--- src/rtl/if_fetch_stage.sv ---
// Instruction-fetch stage: PC register, variable-latency imem req/ack handshake and IF/ID register.
// Optional macro BRANCH_DELAY_SLOT_EN keeps the word fetched at the redirect point instead of flushing it.
module if_fetch_stage #(
    parameter logic [31:0] RESET_PC = 32'h0000_0000,
    parameter logic [31:0] NOP_WORD = 32'h0000_0000
) (
    input  logic        clk,
    input  logic        rst,
    input  logic        shouldStall,
    input  logic        shouldJumpOrBranch,
    input  logic [31:0] jumpOrBranchPc,
    output logic        imem_req,
    output logic [31:0] imem_addr,
    input  logic        imem_ack,
    input  logic [31:0] imem_rdata,
    output logic [31:0] pc_4,
    output logic [31:0] instruction,
    output logic        id_valid,
    output logic        fetch_busy
);

    typedef enum logic [1:0] {
        StReq   = 2'd0,
        StHold  = 2'd1,
        StDrain = 2'd2
    } state_e;

    state_e      state_q;
    logic [31:0] pc_q;
    logic [31:0] tgt_q;
    logic [31:0] buf_q;
    logic [31:0] pc_4_q;
    logic [31:0] instr_q;
    logic        valid_q;
`ifdef BRANCH_DELAY_SLOT_EN
    logic        pend_q;
`endif

    logic        adv;
    logic        redir;
    logic [31:0] pc_plus4;

    assign adv      = !shouldStall;
    assign redir    = adv & shouldJumpOrBranch;
    assign pc_plus4 = pc_q + 32'd4;

    // Request drops combinationally during reset so imem aborts any outstanding fetch.
    assign imem_req    = rst & (state_q != StHold);
    assign imem_addr   = pc_q;
    assign fetch_busy  = imem_req & !imem_ack;
    assign pc_4        = pc_4_q;
    assign instruction = instr_q;
    assign id_valid    = valid_q;

    always_ff @(posedge clk) begin
        if (!rst) begin
            state_q <= StReq;
            pc_q    <= RESET_PC;
            tgt_q   <= 32'h0;
            buf_q   <= 32'h0;
            pc_4_q  <= 32'h0;
            instr_q <= NOP_WORD;
            valid_q <= 1'b0;
`ifdef BRANCH_DELAY_SLOT_EN
            pend_q  <= 1'b0;
`endif
        end else begin
            unique case (state_q)
                StReq: begin
                    if (imem_ack) begin
                        if (redir) begin
`ifdef BRANCH_DELAY_SLOT_EN
                            pc_4_q  <= pc_plus4;
                            instr_q <= imem_rdata;
                            valid_q <= 1'b1;
`else
                            pc_4_q  <= 32'h0;
                            instr_q <= NOP_WORD;
                            valid_q <= 1'b0;
`endif
                            pc_q    <= jumpOrBranchPc;
                        end else if (!adv) begin
                            buf_q   <= imem_rdata;
                            state_q <= StHold;
                        end else begin
                            pc_4_q  <= pc_plus4;
                            instr_q <= imem_rdata;
                            valid_q <= 1'b1;
                            pc_q    <= pc_plus4;
                        end
                    end else if (redir) begin
                        tgt_q   <= jumpOrBranchPc;
                        pc_4_q  <= 32'h0;
                        instr_q <= NOP_WORD;
                        valid_q <= 1'b0;
                        state_q <= StDrain;
                    end else if (adv) begin
                        pc_4_q  <= 32'h0;
                        instr_q <= NOP_WORD;
                        valid_q <= 1'b0;
                    end
                end

                StHold: begin
                    if (adv) begin
`ifdef BRANCH_DELAY_SLOT_EN
                        pc_4_q  <= pc_plus4;
                        instr_q <= buf_q;
                        valid_q <= 1'b1;
                        pc_q    <= redir ? jumpOrBranchPc : (pend_q ? tgt_q : pc_plus4);
                        pend_q  <= 1'b0;
`else
                        if (redir) begin
                            pc_4_q  <= 32'h0;
                            instr_q <= NOP_WORD;
                            valid_q <= 1'b0;
                            pc_q    <= jumpOrBranchPc;
                        end else begin
                            pc_4_q  <= pc_plus4;
                            instr_q <= buf_q;
                            valid_q <= 1'b1;
                            pc_q    <= pc_plus4;
                        end
`endif
                        state_q <= StReq;
                    end
                end

                StDrain: begin
                    if (imem_ack) begin
`ifdef BRANCH_DELAY_SLOT_EN
                        if (adv) begin
                            pc_4_q  <= pc_plus4;
                            instr_q <= imem_rdata;
                            valid_q <= 1'b1;
                            pc_q    <= redir ? jumpOrBranchPc : tgt_q;
                            state_q <= StReq;
                        end else begin
                            buf_q   <= imem_rdata;
                            pend_q  <= 1'b1;
                            state_q <= StHold;
                        end
`else
                        // A redirect arriving with the ack is newer than tgt_q, so it wins.
                        pc_q    <= redir ? jumpOrBranchPc : tgt_q;
                        state_q <= StReq;
                        if (adv) begin
                            pc_4_q  <= 32'h0;
                            instr_q <= NOP_WORD;
                            valid_q <= 1'b0;
                        end
`endif
                    end else begin
                        if (redir) begin
                            tgt_q <= jumpOrBranchPc;
                        end
                        if (adv) begin
                            pc_4_q  <= 32'h0;
                            instr_q <= NOP_WORD;
                            valid_q <= 1'b0;
                        end
                    end
                end

                default: state_q <= StReq;
            endcase
        end
    end

endmodule
--- config.mk ---
export PLATFORM = asap7
export DESIGN_NAME = if_fetch_stage
export DESIGN_NICKNAME = d
export VERILOG_FILES = /design/src/rtl/if_fetch_stage.sv
export SDC_FILE = /design/constraint.sdc
export NUM_CORES = 1
export LEC_CHECK = 0
export BUFFER_PORTS_ARGS = -buffer_cell BUFx2_ASAP7_75t_R
export CELL_PAD_IN_SITES_DETAIL_PLACEMENT = 2
export CELL_PAD_IN_SITES_GLOBAL_PLACEMENT = 2
export CORE_MARGIN = 1.2
export CORE_UTILIZATION = 36
export CORNER = BC
export CTS_CLUSTER_SIZE = 25
export DETAILED_ROUTE_END_ITERATION = 8
export PLACE_DENSITY = 0.88
export SETUP_SLACK_MARGIN = 20.0
export SLEW_MARGIN = 20
export SYNTH_ARGS = -nofsm -noshare
export SYNTH_HDL_FRONTEND = slang
export SYNTH_SLANG_ARGS = --single-unit
--- constraint.sdc ---
# times in ps, capacitances in fF
create_clock -name clk -period 275 [get_ports clk]
set_clock_uncertainty 10 [all_clocks]
set_input_delay 27.5 -clock clk [delete_from_list [all_inputs] [get_ports clk]]
set_output_delay 27.5 -clock clk [all_outputs]
set_load 1 [all_outputs]
==> metrics, run 1 <==
syn nets 1005; Synth Warn # 1; unique cell type count in the Yosys netlist 34; area delta synth->final 27.7%; CP max FO 9; Total GRT Usage 11.0%; vias per std cell 7.55; hold slack 1.87 ps; routed wire length per instance 2.74 um; Worst path top cell family by delay simple AND/OR/NAND/NOR gates; dpl cells 1188; max incr delay on CP 45 ps; M4 WL post-DR 348 um; Hold WC Path Type primary input to flip-flop; highest routed layer M5; PD cells 15100 nW/um2; Post-Layout Cell Count 1413; Critical Path Start imem_addr[12]; Final Hold Vio Count 0; Setup Fix Bufs, Post-CTS 0; global route overflow 0; startpoint types flip-flop; FF+latch count, synth 163; Skew-Pair Late Insertion Delay 65 ps; final worst-path cycle share 91.2%; first-pass GRT wire length 5780 um; Final #Nets 1340; hpwl dp 2370 um; TritonCTS clock tree done; Post-Syn Instances 936; crit-path most repeated cell OR4x2; DRT iter0 DRCs 274; I/O Buffers 167; Critical Path, Cell by Cell OR3x4 -> OR4x2 -> BUFx3 -> OR4x2 -> AOI21x1 -> AO32x1 -> AND2x2; ratio of cells with drive above 1 in the final layout 51.8%; Ant. Diodes 0; Final GP Congestion 0.553; critical path arrival 297 ps; Ports 168; Die ar. 419 um2; Root Driver BUFx4; Clk pin slew, worst setup/hold paths 15 ps; M3 Routed Length 1870 um; Data required, critical path 321 ps; Buf+Inv Stages, Crit Path 1; Slowest-stage cell, CP OR4x2; vias in the first global route 10240; Die W 20.5 um; Crit Path Category flip-flop to flip-flop; Final ANT Viol Nets 0; Syn Std Cell Area 118 um2; min-delay src rst; final wirelength 3870 um; fillcell total 2123; RR Startpoint imem_addr[12]; Starting Density 36.6%; Achievable Freq 3990 MHz; Max IR drop VDD 4.90 mV; Die Y 20.5 um; Tmin final 251 ps; Clock Tree Buf Depth 2; P_leak 94.2 nW; TritonCTS Buffers 17; # setup viols final 0; Rel. slew slack 61.1%; core area 321 um2; pin count of the biggest net entering global routing 60; H-tree Lvls 4; CP endpoint kind flip-flop; DRC Markers 0; status completed; Max Cap Violations 0; DRT Pass-1 Iters 4; sequential area share after synthesis 40.4%; Slew Limit Fails 0; Tightest Pin Transition 124 ps; DR vias 10666; Avg Inst Size Synth 0.126 um2; WL M2 1520 um; RSZ-0062 raised after global routing no; total negative slack 0 ps; Cell Rows 66; CTS Sinks 163
## synth_stat cells
cell type | count | area share, %
OAI21x1 | 10 | 0.99
AO32x1 | 34 | 3.4
AOI21x1 | 2 | 0.20
AND3x1 | 19 | 1.4
OAI22x1 | 7 | 0.87
AND2x2 | 74 | 5.5
OR4x2 | 5 | 0.50
OA211x2 | 84 | 8.3
OR3x4 | 2 | 0.22
XNOR2x2 | 5 | 0.68
OR2x2 | 12 | 0.89
AO221x1 | 22 | 2.7
AOI22x1 | 1 | 0.12
XNOR2x1 | 2 | 0.30
OR5x1 | 4 | 0.40
OR2x4 | 1 | 0.099
OA222x2 | 7 | 1.0
BUFx2 | 74 | 4.6
AO22x1 | 52 | 5.8
AO21x1 | 51 | 3.8
OR3x1 | 14 | 1.0
AND5x1 | 2 | 0.20
BUFx6f | 2 | 0.25
DFFHQNx1 | 163 | 40
OA21x2 | 45 | 3.9
NOR2x1 | 6 | 0.45
OR4x1 | 8 | 0.69
NOR3x1 | 2 | 0.27
XOR2x2 | 2 | 0.27
BUFx3 | 2 | 0.15
OR3x2 | 1 | 0.087
AND4x1 | 9 | 0.78
NAND2x1 | 49 | 3.6
INVx1 | 163 | 6.1
## final cells by class
class / count / area [um2] / area share, %
repair buffers: 394 / 29.6 / 19.7
clock buffers: 22 / 4.37 / 2.91
multi-input cells: 532 / 57.2 / 38.1
clock inverters: 7 / 0.569 / 0.378
well taps: 132 / 3.85 / 2.56
flip-flops and latches: 163 / 47.5 / 31.6
inverters: 163 / 7.13 / 4.75
## cells in the final DEF (no fill, tap or decap), types with 4 or more instances in the layout
cell,count
OA222x2,7
AO221x1,22
BUFx6f,7
NAND2x1,49
OR2x2,12
BUFx2,364
OA211x2,84
OAI22x1,7
OR5x1,4
AND4x1,9
BUFx3,24
OA21x2,45
AO32x1,34
BUFx10,16
AO21x1,51
AND3x1,19
INVx1,163
AND2x2,74
OR3x1,13
OAI21x1,10
OR4x2,6
NOR2x1,6
DFFHQNx1,162
OR4x1,7
BUFx12,4
INVx3,5
AO22x1,52
XNOR2x2,5
## stage by stage
stage,instance area (um2),power (mW),setup WS (ps),util (%)
finish,150,2.27,24.1,46.7
global route,150,2.32,20.8,46.7
CTS,150,2.26,21.6,46.7
detailed placement,131,1.40,12.0,40.8
global placement,131,1.40,13.5,40.8
floorplan,118,1.30,19.5,-
## cell families (layout without fill, tap and decap cells)
group | Yosys count | in the layout | share of synthesized area, %
and+or+nand+nor | 208 | 208 | 16.2
xor gates and xnor gates | 9 | 9 | 1.25
buffers and inverters | 241 | 586 | 11.0
DFF | 163 | 163 | 40.4
AOI/OAI and AO/OA | 315 | 315 | 31.1
## report_power, final
| group | internal (mW) | switching [mW] | total, mW | leakage [nW] |
|---|---|---|---|---|
| clock | 0.460 | 0.361 | 0.821 | 4.57 |
| combinational | 0.237 | 0.211 | 0.448 | 63.0 |
| sequential | 0.964 | 0.0380 | 1.00 | 26.7 |
| total | 1.66 | 0.610 | 2.27 | 94.2 |
## layer usage
layer / global-route usage [%] / vias to the layer above
M5: 2.68 / 0
M1: - / 3934
M3: 22.6 / 676
M7: 0 / -
M2: 25.2 / 5922
M6: 0 / 0
M4: 2.81 / 134
## registers in the layout, indices dropped and copies added, names as in the netlist
register,cells
pc_4,32
buf_q,32
instruction,32
id_valid,1
imem_addr,32
tgt_q,32
state_q,2
## worst paths after layout
| check | endpoint | slack (ps) | cells after the start |
|---|---|---|---|
| min | instruction[24] | 2 | 2 |
| max | pc_4[16] | 24 | 7 |
| min reg2reg | pc_4[31] | 42 | 2 |
| max reg2reg | pc_4[16] | 24 | 7 |
## timing repair
| action | CTS | global route |
|---|---|---|
| hold buffers | 194 | 2 |
| resized for setup | 1 | 1 |
| endpoints found under the setup margin | 9 | 40 |
| pin swaps | 0 | 0 |
| endpoints found under the hold margin | 115 | 2 |
Power figures use the tool's default switching activity.
==> run 2, diff against run 1 <==
--- a/config.mk
+++ b/config.mk
@@ -6,14 +6,14 @@
 export NUM_CORES = 1
 export LEC_CHECK = 0
 export BUFFER_PORTS_ARGS = -buffer_cell BUFx2_ASAP7_75t_R
-export CELL_PAD_IN_SITES_DETAIL_PLACEMENT = 2
+export CELL_PAD_IN_SITES_DETAIL_PLACEMENT = 1
 export CELL_PAD_IN_SITES_GLOBAL_PLACEMENT = 2
 export CORE_MARGIN = 1.2
 export CORE_UTILIZATION = 36
 export CORNER = BC
 export CTS_CLUSTER_SIZE = 25
 export DETAILED_ROUTE_END_ITERATION = 8
-export PLACE_DENSITY = 0.88
+export PLACE_DENSITY = 0.81
 export SETUP_SLACK_MARGIN = 20.0
 export SLEW_MARGIN = 20
 export SYNTH_ARGS = -nofsm -noshare
==> run 2 against run 1 <==
Effect of this change: non-clock buffer count stayed put; clock power rose by 14%; final cell count up 0.21%; utilization rose by 0.38 points; setup slack got worse by 0.55 ps; power grew 4.5%.
==> metrics, run 2 (synthesized netlist as in run 1, its figures left out) <==
status completed; Data required, critical path 325 ps (+4 ps); Max IR drop VDD 6.63 mV (+35%); Final ANT Viol Nets 0 (unchanged); TritonCTS clock tree done; critical path arrival 301 ps (+5 ps); Max Cap Violations 0 (unchanged); routed wire length per instance 2.39 um (-13%); pin count of the biggest net entering global routing 60 (unchanged); CTS Sinks 163 (unchanged); commonest non-fill, non-tap cell in the layout BUFx2; DRT iter0 DRCs 320 (+17%); final wirelength 3380 um (-13%); final worst-path cycle share 91.4% (+0.20 points); Crit Path Category flip-flop to flip-flop; TritonCTS Buffers 17 (unchanged); WL M2 1480 um (-3.2%); Root Driver BUFx4; vias in the first global route 9569 (-6.6%); startpoint types flip-flop; total negative slack 0 ps (unchanged); Reg area 47.5 um2 (about the same); DRC Markers 0 (unchanged); Clk pin slew, worst setup/hold paths 14 ps (about the same); fillcell total 2188 (+3.1%); Starting Density 36.6% (unchanged); Die ar. 419 um2 (unchanged); Final GP Congestion 0.558 (+0.85%); DR vias 10234 (-4.1%); P_leak 95.3 nW (+1.2%); Skew-Pair Late Insertion Delay 65 ps (about the same); global route overflow 0 (unchanged); PD cells 15700 nW/um2 (+3.7%); Cell Rows 66 (unchanged); # setup viols final 0 (unchanged); dpl cells 1189 (+0.084%); Die Y 20.5 um (unchanged); DRT Pass-1 Iters 4 (unchanged); H-tree Lvls 4 (unchanged); Ports 168 (unchanged); Tmin final 251 ps (+0.554 ps); Die W 20.5 um (unchanged); core area 321 um2 (unchanged); ratio of cells with drive above 1 in the final layout 51.9% (about the same); first-pass GRT wire length 5120 um (-12%); Final Hold Vio Count 0 (unchanged); Achievable Freq 3980 MHz (-0.22%); hpwl dp 2300 um (-2.9%); max incr delay on CP 44 ps (about the same); Total GRT Usage 9.65% (-1.4 points); Rel. slew slack 60.6% (-0.51 points); Hold WC Path Type primary input to flip-flop; area of the multi-input gates 57.2 um2 (unchanged); hold slack 1.60 ps (-0.265 ps); CP max FO 8 (-1); Post-Layout Cell Count 1416 (+0.21%); M3 Routed Length 1510 um (-19%); M4 global-route usage 2.52% (-0.29 points); Critical Path, Cell by Cell OR3x4 -> OR4x2 -> BUFx3 -> OR4x1 -> XNOR2x1 -> AO21x1 -> OA211x2; vias per std cell 7.23 (-4.3%); Tightest Pin Transition 126 ps (+1.63 ps); M4 WL post-DR 289 um (-17%); Clock Tree Buf Depth 2 (unchanged); Setup Fix Bufs, Post-CTS 0 (unchanged); I/O Buffers 167 (unchanged); most frequent cells in the layout 364 x BUFx2, 163 x INVx1, 163 x DFFHQNx1, 84 x OA211x2, 74 x AND2x2; area delta synth->final 28.7%; Final #Nets 1340 (unchanged); Slowest-stage cell, CP DFFHQNx1; Slew Limit Fails 0 (unchanged); CP endpoint kind flip-flop; Most Crowded Layer GR M2; RSZ-0062 raised after global routing no; Ant. Diodes 0 (unchanged); GRT M2 Usage 24.4% (-0.80 points); Global Route M3 Usage 17.8% (-4.9 points)
## run 2: worst max-delay path: cells and delay by family (launching register included)
kind	cells	cell delay (ps)
AOI/OAI and AO/OA	2	40
xor gates and xnor gates	1	18
buffers and inverters	1	24
DFF	1	44
and+or+nand+nor	3	111
## run 2: final cells by class
class                           count  area share [%]
Clock buffer                       25            3.51
Clock inverter                      7           0.549
Inverter                          163            4.71
Multi-Input combinational cell    532            37.8
Sequential cell                   163            31.4
Tap cell                          132            2.54
Timing Repair Buffer              394            19.5
## run 2: routing by layer
metal	part of all wire, %	vias up
M7	0	-
M6	0	0
M5	3.3	0
M4	8.5	110
M3	45	542
M2	44	5645
M1	-	3937
## run 2: metrics by stage
stage / setup WS, ps / power, mW / area, um2 / util (%)
after floorplan: 19.5 / 1.30 / 118 / -
after detailed placement: 13.1 / 1.40 / 131 / 40.8
after global routing: 20.4 / 2.43 / 151 / 47.1
after CTS: 26.3 / 2.38 / 151 / 47.1
final: 23.6 / 2.37 / 151 / 47.1
after global placement: 13.7 / 1.40 / 131 / 40.8
## run 2: where the power goes
group	total, mW	internal (mW)	switching [mW]
Clock	0.936	0.563	0.373
Combinational	0.441	0.237	0.204
Sequential	0.997	0.964	0.0335
Total	2.37	1.76	0.610
## run 2: worst paths after layout
kind,start,endpoint,slack [ps],depth (start not counted)
min,jumpOrBranchPc[1],imem_addr[1],2,4
min reg2reg,pc_4[31],pc_4[31],40,2
max,imem_addr[12],imem_addr[31],24,7
max reg2reg,imem_addr[12],imem_addr[31],24,7
## run 2: repair_timing
action                                  4_1_cts  5_1_grt
hold buffers                                194        1
endpoints found under the setup margin        4        0
endpoints found under the hold margin       115        1
gates resized for setup                       1        0
==> run 3, diff against run 2 <==
--- a/config.mk
+++ b/config.mk
@@ -6,14 +6,12 @@
 export NUM_CORES = 1
 export LEC_CHECK = 0
 export BUFFER_PORTS_ARGS = -buffer_cell BUFx2_ASAP7_75t_R
-export CELL_PAD_IN_SITES_DETAIL_PLACEMENT = 1
-export CELL_PAD_IN_SITES_GLOBAL_PLACEMENT = 2
 export CORE_MARGIN = 1.2
-export CORE_UTILIZATION = 36
+export CORE_UTILIZATION = 52
 export CORNER = BC
 export CTS_CLUSTER_SIZE = 25
 export DETAILED_ROUTE_END_ITERATION = 8
-export PLACE_DENSITY = 0.81
+export PLACE_DENSITY = 0.75
 export SETUP_SLACK_MARGIN = 20.0
 export SLEW_MARGIN = 20
 export SYNTH_ARGS = -nofsm -noshare
==> run 3 against run 2 <==
Effect of this change: the run now ends with negative hold slack unresolved; highest routed layer is now M6; register-to-register slack hardly changed; setup slack worse by 0.073 ps; first-iteration DRC count is 10% lower; sequential share of layout area is 0.12 points higher; clock power is 5.3% higher; routed wire length is 12% lower; clock-buffer cell count is 1 higher.
==> metrics, run 3 (synthesized netlist as in run 1, its figures left out) <==
status finished, violations left; violated checks negative hold slack; vias in the first global route 9087 (-5.0%); CTS Sinks 163 (unchanged); P_leak 95.7 nW (+0.39%); Final Hold Vio Count 1 (+1); hold slack -0.171 ps (-1.77 ps); Data required, critical path 322 ps (-3 ps); highest routed layer M6; worst reg-to-reg setup slack 24 ps (about the same); core area 222 um2 (-31%); final worst-path cycle share 91.5% (about the same); Root Driver BUFx4; Slew Limit Fails 0 (unchanged); DRC Markers 0 (unchanged); TritonCTS clock tree done; dpl cells 1164 (-2.1%); Post-Layout Cell Count 1394 (-1.6%); CP max FO 64 (+56); # setup viols final 0 (unchanged); Die ar. 304 um2 (-27%); sequential group share of total power 41.3% (-0.7 points); routed wire length per instance 2.15 um (-10%); Reg area 47.5 um2 (about the same); Tmin final 251 ps (+0.0725 ps); DR vias 10149 (-0.83%); final wirelength 2990 um (-12%); most frequent cells in the layout 364 x BUFx2, 163 x INVx1, 162 x DFFHQNx1, 84 x OA211x2, 74 x AND2x2; Final GP Congestion 0.588 (+5.4%); Clk pin slew, worst setup/hold paths 13 ps (about the same); I/O Buffers 167 (unchanged); Pint 1.82 mW (+3.1%); clock power share 40.8% (+1.4 points); Die W 17.4 um (-15%); Rel. slew slack 56.4% (-4.2 points); Hold WC Path Type primary input to flip-flop; H-tree Lvls 4 (unchanged); startpoint types flip-flop; DRT iter0 DRCs 287 (-10%); first-pass GRT wire length 4580 um (-10%); DRT Pass-1 Iters 4 (unchanged); WL M2 1160 um (-21%); PD cells 16000 nW/um2 (+2.3%); Skew-Pair Late Insertion Delay 66 ps (about the same); CP endpoint kind flip-flop; Cell Rows 55 (-17%); M3 Routed Length 1320 um (-12%); Ports 168 (unchanged); total negative slack 0 ps (unchanged); Total GRT Usage 11.6% (+1.9 points); commonest non-fill, non-tap cell in the layout BUFx2; NetSw 601 uW (-1.5%); area of the multi-input gates 57.2 um2 (unchanged); total power 2.42 mW (+1.9%); M4 WL post-DR 393 um (+36%); Die Y 17.4 um (-15%); TritonCTS Buffers 17 (unchanged); Ant. Diodes 0 (unchanged); hpwl dp 1980 um (-14%); global route overflow 0 (unchanged); vias per std cell 7.28 (+0.73%); fillcell total 1107 (-49%); Max IR drop VDD 8.36 mV (+26%); Tightest Pin Transition 139 ps (+13.4 ps); critical path arrival 298 ps (-3 ps); RSZ-0062 raised after global routing no; Max Cap Violations 0 (unchanged); Final #Nets 1340 (unchanged); Starting Density 53.0% (+16 points); sw frac 24.8% (-0.86 points); Final ANT Viol Nets 0 (unchanged); combinational share of power 18.0% (-0.6 points); Clock Tree Buf Depth 2 (unchanged); Achievable Freq 3980 MHz (about the same); ratio of cells with drive above 1 in the final layout 51.9% (+0.078 points); area delta synth->final 28.3%; Crit Path Category flip-flop to flip-flop; pin count of the biggest net entering global routing 65 (+8.3%)
run 3: changes by cell type in the layout (fill, tap and decap cells not counted):
cell	previous run	this run
INVx3	4	3
CKINVDCx5p33	1	0
BUFx12	4	2
DFFHQNx2	0	1
BUFx6f	7	5
DFFHQNx1	163	162
BUFx3	25	27
BUFx4f	0	1
INVx5	1	2
BUFx24	2	4
run 3: power groups by stage:
stage                     logic [mW]  registers (mW)  clock network (mW)
after floorplan                0.280            1.02                   0
after global placement         0.364            1.02                   0
after detailed placement       0.365            1.03                   0
after CTS                      0.427           0.998               0.989
after global routing           0.454            1.00                1.01
final                          0.435           0.998               0.986
run 3: final timing paths:
kind | from | to | cells past startpoint
hold reg to reg | imem_addr[31] | pc_4[31] | 3
setup reg to reg | state_q[1] | buf_q[25] | 7
setup / recovery | state_q[1] | buf_q[25] | 7
hold / removal | jumpOrBranchPc[0] | imem_addr[0] | 4
run 3: cell type report:
cell class	count	share of cell area, %
multi-input cells	532	37.9
flip-flops and latches	163	31.5
repair buffers	394	19.5
inverters	163	4.72
clock buffers	26	3.87
well taps	110	2.13
clock inverters	6	0.357
run 3: repair_timing:
action | 4_1_cts | 5_1_grt
resized for setup | 0 | 4
setup buffers | 0 | 3
hold endpoints to repair | 115 | 7
hold buffers | 188 | 7
endpoints found under the setup margin | 0 | 21
run 3: per-stage QoR:
stage	util (%)	hold WS, ps	setup slack, ps	cell area [um2]
global route	67.9	0.247	22.3	151
global placement	58.5	38.9	21.0	130
floorplan	-	28.2	19.5	118
detailed placement	58.5	39.3	18.6	130
CTS	67.6	0.116	22.8	150
finish	67.9	-0.171	23.5	151
run 3: per-layer routing:
metal	vias to the layer above	track usage, %
M1	3938	-
M2	5298	28.9
M3	790	20.9
M4	120	3.85
M5	3	3.26
M6	0	0
M7	-	0
run 3: worst max-delay path, stage by stage, from the launching register on:
cell      delay (ps)
DFFHQNx1          46
INVx1             11
BUFx3             21
OR4x2             32
BUFx6f            21
NAND2x1           23
OA211x2           23
BUFx2             14
